--- config.mk ---
export PLATFORM = ihp-sg13g2
export DESIGN_NAME = mips_pipeline_ctrl
export DESIGN_NICKNAME = d
export VERILOG_FILES = /design/src/rtl/mips_pipeline_ctrl.sv
export SDC_FILE = /design/constraint.sdc
export NUM_CORES = 1
export LEC_CHECK = 0
export ABC_AREA = 1
export CAP_MARGIN = 20
export CORE_AREA = 20 20 83 86
export DETAILED_ROUTE_END_ITERATION = 12
export DIE_AREA = 0 0 103 106
export DONT_BUFFER_PORTS = 1
export GPL_ROUTABILITY_DRIVEN = 1
export SLEW_MARGIN = 20
export SYNTH_ARGS = -nofsm -noshare
export SYNTH_HDL_FRONTEND = slang
export SYNTH_SLANG_ARGS = --single-unit
export TNS_END_PERCENT = 10
--- constraint.sdc ---
create_clock -name clock -period 1.15 [get_ports clock]
set_input_delay 0.0575 -clock clock [delete_from_list [all_inputs] [get_ports clock]]
set_output_delay 0.0575 -clock clock [all_outputs]
set_load 0.005 [all_outputs]
--- src/rtl/mips_pipeline_ctrl.sv ---
// Pipeline sequencer for the 5-stage MIPS64 core.
// It turns hazard and decode status into per-stage stall, bubble and flush
// controls, the PC source select, and the CP0 exception and ERET commit pulses.
// A 4-state FSM handles multi-cycle data-memory waits, which raise a bus error
// on timeout, and one-cycle exception-entry and ERET-return sequences.
//
// Handshake: the data memory completes an access in any cycle where
// mem_req & mem_ready are both high. While the FSM waits, the MEM stage and
// everything upstream are held, and nothing retires into MEM/WB.
module mips_pipeline_ctrl #(
  parameter int MEM_TIMEOUT = 16,
  parameter int CNT_W       = $clog2(MEM_TIMEOUT + 1)
) (
  input  logic       clock,
  input  logic       reset_n,
  input  logic       id_valid,
  input  logic       id_except,
  input  logic       id_eret,
  input  logic       id_jump,
  input  logic [4:0] id_rs,
  input  logic [4:0] id_rt,
  input  logic       id_uses_rs,
  input  logic       id_uses_rt,
  input  logic       ex_load,
  input  logic [4:0] ex_rd,
  input  logic       ex_branch_taken,
  input  logic       mem_req,
  input  logic       mem_ready,
  input  logic       irq,
  input  logic       exl,
  output logic       stall_if,
  output logic       stall_id,
  output logic       flush_if,
  output logic       bubble_ex,
  output logic       stall_mem,
  output logic       kill_mem,
  output logic [1:0] pc_sel,
  output logic       exc_take,
  output logic [4:0] exc_code,
  output logic       eret_take,
  output logic [1:0] state
);

  typedef enum logic [1:0] {
    S_RUN      = 2'd0,
    S_MEM_WAIT = 2'd1,
    S_EXC      = 2'd2,
    S_ERET     = 2'd3
  } state_t;

  localparam logic [4:0] CODE_INT = 5'd0;
  localparam logic [4:0] CODE_DBE = 5'd7;
  localparam logic [4:0] CODE_RI  = 5'd10;
  localparam logic [CNT_W-1:0] CNT_MAX = CNT_W'(MEM_TIMEOUT);

  state_t           state_q;
  logic [CNT_W-1:0] cnt_q;
  logic [4:0]       exc_code_q;

  logic mem_stall;
  logic ri_req;
  logic exc_req;
  logic eret_req;
  logic load_use;

  // RUN-state hazard terms. A $zero destination never creates a dependency.
  assign mem_stall = mem_req & ~mem_ready;
  assign ri_req    = id_valid & id_except;
  assign exc_req   = ri_req | (irq & ~exl);
  assign eret_req  = id_valid & id_eret;
  assign load_use  = ex_load & (ex_rd != 5'd0) &
                     ((id_uses_rs & (id_rs == ex_rd)) |
                      (id_uses_rt & (id_rt == ex_rd)));

  // FSM: state, wait counter and latched exception code.
  always_ff @(posedge clock) begin
    if (!reset_n) begin
      state_q    <= S_RUN;
      cnt_q      <= '0;
      exc_code_q <= CODE_INT;
    end else begin
      case (state_q)
        S_RUN: begin
          if (mem_stall) begin
            state_q <= S_MEM_WAIT;
            cnt_q   <= CNT_W'(1);
          end else if (ex_branch_taken) begin
            // The ID instruction is wrong-path; its requests are dropped.
            state_q <= S_RUN;
          end else if (exc_req) begin
            exc_code_q <= ri_req ? CODE_RI : CODE_INT;
            state_q    <= S_EXC;
          end else if (eret_req) begin
            state_q <= S_ERET;
          end
        end
        S_MEM_WAIT: begin
          if (mem_ready) begin
            state_q <= S_RUN;
            cnt_q   <= '0;
          end else if (cnt_q == CNT_MAX) begin
            exc_code_q <= CODE_DBE;
            state_q    <= S_EXC;
          end else begin
            cnt_q <= cnt_q + CNT_W'(1);
          end
        end
        S_EXC:   state_q <= S_RUN;
        S_ERET:  state_q <= S_RUN;
        default: state_q <= S_RUN;
      endcase
    end
  end

  // Combinational control decode from state, registers and hazard inputs.
  always_comb begin
    stall_if  = 1'b0;
    stall_id  = 1'b0;
    flush_if  = 1'b0;
    bubble_ex = 1'b0;
    stall_mem = 1'b0;
    kill_mem  = 1'b0;
    pc_sel    = 2'b00;
    exc_take  = 1'b0;
    exc_code  = 5'd0;
    eret_take = 1'b0;
    if (reset_n) begin
      case (state_q)
        S_RUN: begin
          if (mem_stall) begin
            stall_if  = 1'b1;
            stall_id  = 1'b1;
            stall_mem = 1'b1;
          end else if (ex_branch_taken) begin
            flush_if  = 1'b1;
            bubble_ex = 1'b1;
          end else if (exc_req || eret_req) begin
            stall_if  = 1'b1;
            bubble_ex = 1'b1;
          end else if (load_use) begin
            stall_if  = 1'b1;
            stall_id  = 1'b1;
            bubble_ex = 1'b1;
          end else if (id_jump) begin
            flush_if = 1'b1;
          end
        end
        S_MEM_WAIT: begin
          // The completing cycle releases the pipeline immediately.
          if (!mem_ready) begin
            stall_if  = 1'b1;
            stall_id  = 1'b1;
            stall_mem = 1'b1;
          end
        end
        S_EXC: begin
          exc_take  = 1'b1;
          exc_code  = exc_code_q;
          pc_sel    = 2'b01;
          flush_if  = 1'b1;
          bubble_ex = 1'b1;
          // A bus error must not let the faulting access retire.
          kill_mem  = (exc_code_q == CODE_DBE);
        end
        S_ERET: begin
          eret_take = 1'b1;
          pc_sel    = 2'b10;
          flush_if  = 1'b1;
          bubble_ex = 1'b1;
        end
        default: ;
      endcase
    end
  end

  assign state = reset_n ? state_q : S_RUN;

endmodule

## Word level (Yosys, flattened, before mapping)

Index checks and enable logic that the tools add are counted.

- Register bits after elaboration: 12
- Bits in latches: 0
- Memory bits (writable): 0
- Bits in read-only memories: 0
- Input bits: 29
- Output and inout port bits: 17
- Word-level logic and storage cells: 95
- Memories: 0

- Add/subtract/negate cells: 1
- Multiply operators: 0
- Div/mod/pow operators: 0
- Magnitude comparators: 0
- Equal/unequal tests: 16
- Shifts and indexed selects: 0
- Multiplexer cells: 55
- Bitwise gates (word level): 12
- Reductions and logical operators: 8

Operators with widths:

| cell | number |
|---|---|
| $mux W5 | 10 |
| $mux W1 | 27 |
| $pmux W5 S2 | 2 |
| $mux W2 | 8 |
| $ne A2 B2 Y1 const B | 6 |
| $eq A5 B5 Y1 | 2 |
| $pmux W1 S2 | 5 |
| $and A1 B1 Y1 | 8 |
| $ne A3 B3 Y1 const B | 2 |
| $pmux W2 S3 | 1 |
| $reduce_and A6 Y1 | 1 |
| $add A5 B1 Y5 const B | 1 |
| $eq A5 B3 Y1 const B | 1 |
| $eq A5 B5 Y1 const B | 1 |
| $ne A5 B5 Y1 const B | 1 |
| $reduce_bool A5 Y1 | 1 |
| $eq A2 B2 Y1 const B | 2 |
| $mux W4 | 1 |
| $pmux W2 S2 | 1 |
| $reduce_and A3 Y1 | 1 |
| $eq A2 B1 Y1 const B | 1 |
| $logic_not A2 Y1 | 1 |
| $not A1 Y1 | 2 |
| $or A1 B1 Y1 | 2 |
| 4 further kinds | 4 |

## Depth between registers and ports, before layout

Gate-level depths: netlist of run 1.

- Depth in word-level cells: 10
- Depth in mapped cells: 11
- Depth with buffers taken out: 11

## Worst setup path after synthesis of run 1

OpenSTA, ideal clock, no wires.

- Path type: register -> register
- Start: register cnt_q[1]
- End: register cnt_q[4]
- Library setup time: 124 ps
- Arrival time: 738 ps
- Required time: 1026 ps
- Path slack: 288 ps
- Stages on the path, launching flop included: 9
- Buffers on the path: 0
- Clock period less this slack: 862 ps
- Path through: dfrbpq_1 -> nand2b_2 -> nor4_2 -> nand2_2 -> nand2_2 -> nand2_2 -> inv_4 -> nand2_2 -> a21oi_2

- Cells in the longest elaborated chain, start to end: 4

Ends and longest elaborated chain:

| what | line | source |
|---|---|---|
| start: declaration | 57 | `logic [CNT_W-1:0] cnt_q;` |
| start signal: assignment | 105 | `cnt_q <= cnt_q + CNT_W'(1);` |
| $add A5 B1 Y5 | 105 |  |
| $mux W5 | 101 | `end else if (cnt_q == CNT_MAX) begin` |
| $mux W5 | 98 | `if (mem_ready) begin` |
| $pmux W5 S2 | 82 | `case (state_q)` |

Parallel ways exist; a longest one is shown, timed or not. The select of a mux whose other input is x is not followed.
A chain may end at the register's enable or synchronous reset.

## Final worst setup path of run 1

- Start: register state_q[0]
- End: output port stall_id

- Cells in the longest elaborated chain, start to end: 3

Ends and longest elaborated chain:

| what | line | source |
|---|---|---|
| start: declaration | 56 | `state_t state_q;` |
| start signal: assignment | 78 | `state_q <= S_RUN;` |
| start signal: assignment | 85 | `state_q <= S_MEM_WAIT;` |
| start signal: assignment | 89 | `state_q <= S_RUN;` |
| $eq A2 B1 Y1 / $logic_not A2 Y1 (equally long branches) | 128 | `case (state_q)` |
| $pmux W1 S2 * | 128 |  |
| $mux W1 * | 127 | `if (reset_n) begin` |
| end: declaration | 32 | `output logic stall_id,` |

Mark *: on every way between the ends. The rest lies on a longest branch, timed or not.

==> results of run 1 <==
==> registers in the layout, indices dropped and copies added, names as in the netlist <==
name        count
state_q         2
cnt_q           5
exc_code_q      3
==> final cells by class <==
class	instances	area [sq um]
fillers	248	1960
repair buffers	1	16.3
inverters	31	189
multi-input cells	109	1010
clock buffers	3	27.2
flip-flops and latches	10	492
tie cells	11	79.8
==> per-stage QoR <==
stage	setup TNS [ns]	power [mW]	hold slack (ns)	setup WS, ns
global route	-0.000444	0.821	0.0946	-0.000444
CTS	0	0.779	0.0818	0.00736
global placement	0	0.652	0.154	0.197
detailed placement	0	0.655	0.156	0.186
finish	0	0.778	0.0881	0.103
floorplan	0	0.630	0.145	0.288
==> worst max path at each step <==
| stage | startpoint | to | cells after the start |
|---|---|---|---|
| 2_1_floorplan | cnt_q[1]$_SDFFE_PN0P_ | cnt_q[4]$_SDFFE_PN0P_ | 8 |
| 4_1_cts | state_q[0]$_SDFFE_PN0P_ | stall_id | 8 |
| 3_3_place_gp | state_q[0]$_SDFFE_PN0P_ | state_q[0]$_SDFFE_PN0P_ | 8 |
| 5_1_grt | state_q[0]$_SDFFE_PN0P_ | stall_id | 8 |
| 6_report | state_q[0]$_SDFFE_PN0P_ | stall_id | 8 |
| 3_5_place_dp | state_q[0]$_SDFFE_PN0P_ | state_q[0]$_SDFFE_PN0P_ | 8 |
==> worst max-delay path, stage by stage (launching register included) <==
cell	delay, ns
dfrbpq_2	0.23
inv_4	0.03
nor2_2	0.08
inv_2	0.05
nor2_2	0.12
inv_2	0.07
a21oi_2	0.10
inv_1	0.07
o21ai_1	0.08
==> timing repair <==
| item | 4_1_cts | 5_1_grt |
|---|---|---|
| gates resized for setup | 0 | 3 |
| hold endpoints to repair | 3 | 0 |
| hold buffers | 1 | 0 |
| setup endpoints to repair | 0 | 5 |
| setup buffers | 0 | 0 |
==> cell families after synthesis <==
family          share of synthesized area, %
compound gates                          12.4
xor+xnor                                4.21
buf+inv                                 12.6
flops                                   28.4
other cells                            0.841
simple gates                            41.5
==> metal layers <==
metal,vias to the layer above,global-route usage (%)
Metal5,-,0
Metal1,487,-
Metal2,389,13.2
Metal4,0,0
Metal3,2,6.91
==> cell usage in the layout (no fill, tap or decap) <==
cell / Yosys / routed
tielo: 1 / 1
nand2_1: 29 / 29
dfrbpq_2: 0 / 1
o21ai_1: 7 / 7
nor2b_1: 3 / 3
inv_1: 24 / 24
dfrbpq_1: 10 / 9
buf_2: 0 / 3
nor2_1: 20 / 19
nand3_1: 9 / 9
nor3_1: 2 / 2
xnor2_1: 1 / 1
a21oi_2: 6 / 7
nand2_2: 9 / 9
dlygate4sd3_1: 0 / 1
xor2_1: 4 / 4
tiehi: 1 / 10
nor2_2: 3 / 4
inv_2: 5 / 5
inv_4: 2 / 2
nand2b_1: 5 / 5
nor4_1: 2 / 2
a21oi_1: 7 / 6
nand2b_2: 1 / 1
nor4_2: 1 / 1
==> synthesized netlist by cell type <==
cell and n:
xnor2_1 1, nor4_2 1, nand2b_1 5, nor2_1 20
nand2b_2 1, dfrbpq_1 10, xor2_1 4, nand2_1 29
a21oi_1 7, nor3_1 2, inv_4 2, tielo 1
o21ai_1 7, a21oi_2 6, nand3_1 9, nor4_1 2
inv_1 24, nor2b_1 3, nor2_2 3, inv_2 5
tiehi 1, buf_1 4, nand2_2 9
==> where the power goes <==
part / internal [mW] / switching, mW
logic: 0.0531 / 0.0993
clock network: 0.0520 / 0.0719
registers: 0.491 / 0.0109
==> impl_metrics.ini, run 1 <==
[status]
outcome = finished, final reports clean

[placed_design]
portBuffers = 0
dpl.hpwl_um = 3100
dp.cells = 161
routabilityCongestion = 0.504
dpl_cell_area_sq_um = 1760

[synthesis]
ys_seq_area_share_pct = 28.4
ys_ff_latch = 10
postSynthAreaPerCell_sq_um = 11.1
yosysTopAreaCell = dfrbpq_1
syn-cell-area_sq_um = 1730
ys_warn_count = 1
yosysUniqueCellTypes = 23
synth_area_leaders = dfrbpq_1 28%, nand2_1 12%, nor2_1 8.4%
syn-instance-count = 156
synth_top_area_share_pct = 28.4

[layout]
final_util_pct = 48.1
n_antenna_cell = 0
final_cells = 165
post_route_cells_drive_above_1_share_pct = 20.0
syn_to_final_growth_pct = 5.26
finalInstanceArea_sq_um = 1820
nNetsFinal = 196

[route]
via_per_inst = 5.32
dr.pass1.iters = 4
drt_iter0_markers = 49
dr_wl_metal4_um = 4
postRouteAntennaNets = 0
wl_metal2_um = 2110
wl_metal3_um = 1380
drt_wl_total_um = 3490
wl_per_cell_um = 21.2
vias = 878
top_layer_used = Metal4
drcViolationCount = 0

[timing]
period_minus_slack_ns = 1.05
tightest_slew_ns = 0.208
slew_viol_final = 0
slew-limit-headroom_pct = 91.7
hold_viol_final = 0
fin_skew_ns = 0.00408
period_share_pct = 91.0
rsz0062_at_grt = yes
setup_viol = 0
drv_fanout = 0
fmax_mhz = 955

[clock_network]
numCtsBuffers = 3
cts_max_level = 1
clock_latency_ns = 0.16
cts_root_buf = buf_2
cts_tree = done
cts_buffer_depth = 2
cts_sinks = 10
clkTransAtPathRegs_ns = 0.06

[floorplan]
die_area_sq_um = 10900
fp.coreArea_sq_um = 3770
die_width_um = 103
tap_cells = 0
dieHeight_um = 106
row_count = 16
pin_count = 46
initial_core_util_pct = 45.7

[worst_setup_path]
cp-start-kind = flop
critical_path_class = reg2out
r2r-end = cnt_q[4]$_SDFFE_PN0P_
cp.required_ns = 1.09
crit_path_end_kind = primary output
crit-reg2reg-launch = cnt_q[1]$_SDFFE_PN0P_
crit_arrival_ns = 0.99
path_max_fanout = 5
r2r_slack_ns = 0.18
worst-r2r-cell-count = 7

[min_path]
hold_depth = 3
hold_path_class = in2reg
whs_endpoint = cnt_q[2]$_SDFFE_PN0P_
hp-start = mem_ready

[global_routing]
grt.overflow.total = 0
grt_pass1_vias = 900
grt_max_degree = 9
antenna_found_initial = 0
grt_usage_pct = 4.79
grt_pass1_wl_um = 5670

[power]
leakage_nw = 125
peakVddDrop_v = 0.00296
p_per_area_nw_per_um2 = 428

[job]
maxCapViolCount = 0
Power figures use the tool's default switching activity.
==> run 2: changes to the inputs <==
--- a/config.mk
+++ b/config.mk
@@ -7,11 +7,14 @@
 export LEC_CHECK = 0
 export ABC_AREA = 1
 export CAP_MARGIN = 20
-export CORE_AREA = 20 20 83 86
+export CELL_PAD_IN_SITES_DETAIL_PLACEMENT = 1
+export CELL_PAD_IN_SITES_GLOBAL_PLACEMENT = 1
+export CORE_MARGIN = 20
+export CORE_UTILIZATION = 44
 export DETAILED_ROUTE_END_ITERATION = 12
-export DIE_AREA = 0 0 103 106
 export DONT_BUFFER_PORTS = 1
 export GPL_ROUTABILITY_DRIVEN = 1
+export PLACE_DENSITY_LB_ADDON = 0.1
 export SLEW_MARGIN = 20
 export SYNTH_ARGS = -nofsm -noshare
 export SYNTH_HDL_FRONTEND = slang
==> impl_metrics.ini, run 2 (synthesis gave the netlist of run 1 again) <==
[clock_network]
cts_setup_buffers = 0
numCtsBuffers = 3
cts_buffer_depth = 2
cts_tree = done
clkTransAtPathRegs_ns = 0.06
cts_resized = 0
cts_sinks = 10
clock_latency_ns = 0.16
cts_root_buf = buf_2
cts_max_level = 1

[worst_setup_path]
worstPathCellList = inv_4, nor2_2, inv_2, nor2_2, inv_2, a21oi_1, inv_1, o21ai_1
crit_arrival_ns = 1.04
crit-reg2reg-launch = cnt_q[4]$_SDFFE_PN0P_
cp_num_cells = 8
worst-r2r-cell-count = 8
path_max_fanout = 5
r2r_slack_ns = 0.16
crit_path_end_kind = primary output
cp.required_ns = 1.09
crit_family = flip-flops
cp-start-kind = flop
r2r-end = cnt_q[4]$_SDFFE_PN0P_
critical_path_class = reg2out
crit_path_top_delay_cell = dfrbpq_1
critPathBufInv = 4
cpPeakStageDelay_ns = 0.25

[global_routing]
grt_pass1_vias = 956
grt_usage_pct = 5.37
grt.overflow.total = 0
grt_pass1_wl_um = 6160
grt_max_degree = 9
antenna_found_initial = 0

[route]
drt_iter0_markers = 39
postRouteAntennaNets = 0
drt_wl_total_um = 3920
drcViolationCount = 0
wl_per_cell_um = 23.8
via_per_inst = 5.56
dr.pass1.iters = 4
vias = 917

[layout]
top_register = cnt_q
n_antenna_cell = 0
seq_area_sq_um = 490
nNetsFinal = 196
post_route_cells_drive_above_1_share_pct = 18.2
multi_input_comb_area_sq_um = 1000
fillers = 288
final_common_cell = nand2_1
reg_top3 = cnt_q: 5 flops, exc_code_q: 3 flops, state_q: 2 flops
syn_to_final_growth_pct = 4.63
layout_common_cells = 29 x nand2_1, 24 x inv_1, 20 x nor2_1
largest_reg_flops = 5

[timing]
fin_skew_ns = 0.000149
setup_viol = 0
tightest_slew_ns = 0.210
rsz0062_at_grt = yes
period_minus_slack_ns = 1.09
drv_fanout = 0
fin_ws_ns = 0.0574
slew_viol_final = 0
fmax_mhz = 915
slew-limit-headroom_pct = 91.6
hold_viol_final = 0
period_share_pct = 95.0

[floorplan]
tap_cells = 0
die_area_sq_um = 10500
row_count = 15
fp.coreArea_sq_um = 3540
dieHeight_um = 103
pin_count = 46
die_width_um = 103
initial_core_util_pct = 48.8

[min_path]
hold_path_class = in2reg
whs_endpoint = cnt_q[4]$_SDFFE_PN0P_
hold_depth = 3
hp-start = mem_ready

[power]
p_per_area_nw_per_um2 = 430
p_total_uw = 777
leakage_nw = 93.3
peakVddDrop_v = 0.00297

[placed_design]
portBuffers = 0
dpl.hpwl_um = 3490
place_ws_ns = 0.175
routabilityCongestion = 0.511

[status]
outcome = finished, final reports clean

[job]
maxCapViolCount = 0
## run 2: cell types whose count changed in the layout (fill, tap and decap cells not counted)
cell	previous run	this run
nor2_1	19	20
dfrbpq_2	1	0
nor2_2	4	3
a21oi_2	7	6
a21oi_1	6	7
dfrbpq_1	9	10
## run 2: where the power goes
part	internal, mW	switching (mW)
Combinational	0.0524	0.0988
Clock	0.0520	0.0721
Sequential	0.490	0.0114
## run 2: worst reg2reg max path: stages, from the launching register on
cell,delay (ns)
dfrbpq_1,0.22
inv_1,0.07
nor4_2,0.19
nand2_2,0.09
nand2_2,0.04
nand2_2,0.08
inv_4,0.05
nand2_2,0.06
a21oi_2,0.07
## run 2: layout make-up
class / instances / area share, %
Sequential cell: 10 / 27.1
Timing Repair Buffer: 1 / 0.905
Multi-Input combinational cell: 109 / 55.6
Tie cell: 11 / 4.42
Clock buffer: 3 / 1.51
Inverter: 31 / 10.5
## run 2: repair_timing
item | CTS | global route
hold buffers | 1 | 0
endpoints found under the setup margin | 0 | 5
endpoints found under the hold margin | 3 | 0
## run 2: routing by layer
| metal | track usage (%) | routed length [um] |
|---|---|---|
| Metal5 | 0 | 0 |
| Metal4 | 0 | 46 |
| Metal3 | 8.04 | 1640 |
| Metal2 | 14.3 | 2240 |
## run 2: how the worst max path moves through the flow
| stage | from | endpoint |
|---|---|---|
| finish | state_q[0]$_SDFFE_PN0P_ | stall_id |
| floorplan | cnt_q[1]$_SDFFE_PN0P_ | cnt_q[4]$_SDFFE_PN0P_ |
| detailed placement | cnt_q[1]$_SDFFE_PN0P_ | cnt_q[4]$_SDFFE_PN0P_ |
| global placement | state_q[0]$_SDFFE_PN0P_ | state_q[0]$_SDFFE_PN0P_ |
| CTS | state_q[0]$_SDFFE_PN0P_ | stall_id |
| global route | state_q[1]$_SDFFE_PN0P_ | kill_mem |
## run 2: per-stage QoR
step	TNS (ns)	hold slack (ns)	instance area (sq um)	cells	util [%]
final	0	0.0891	1810	165	51.0
after global routing	-0.204	0.0949	1810	165	51.0
after CTS	0	0.0845	1810	165	51.0
after detailed placement	0	0.156	1760	161	49.8
after global placement	0	0.153	1760	161	49.8
after floorplan	0	0.145	1790	165	-
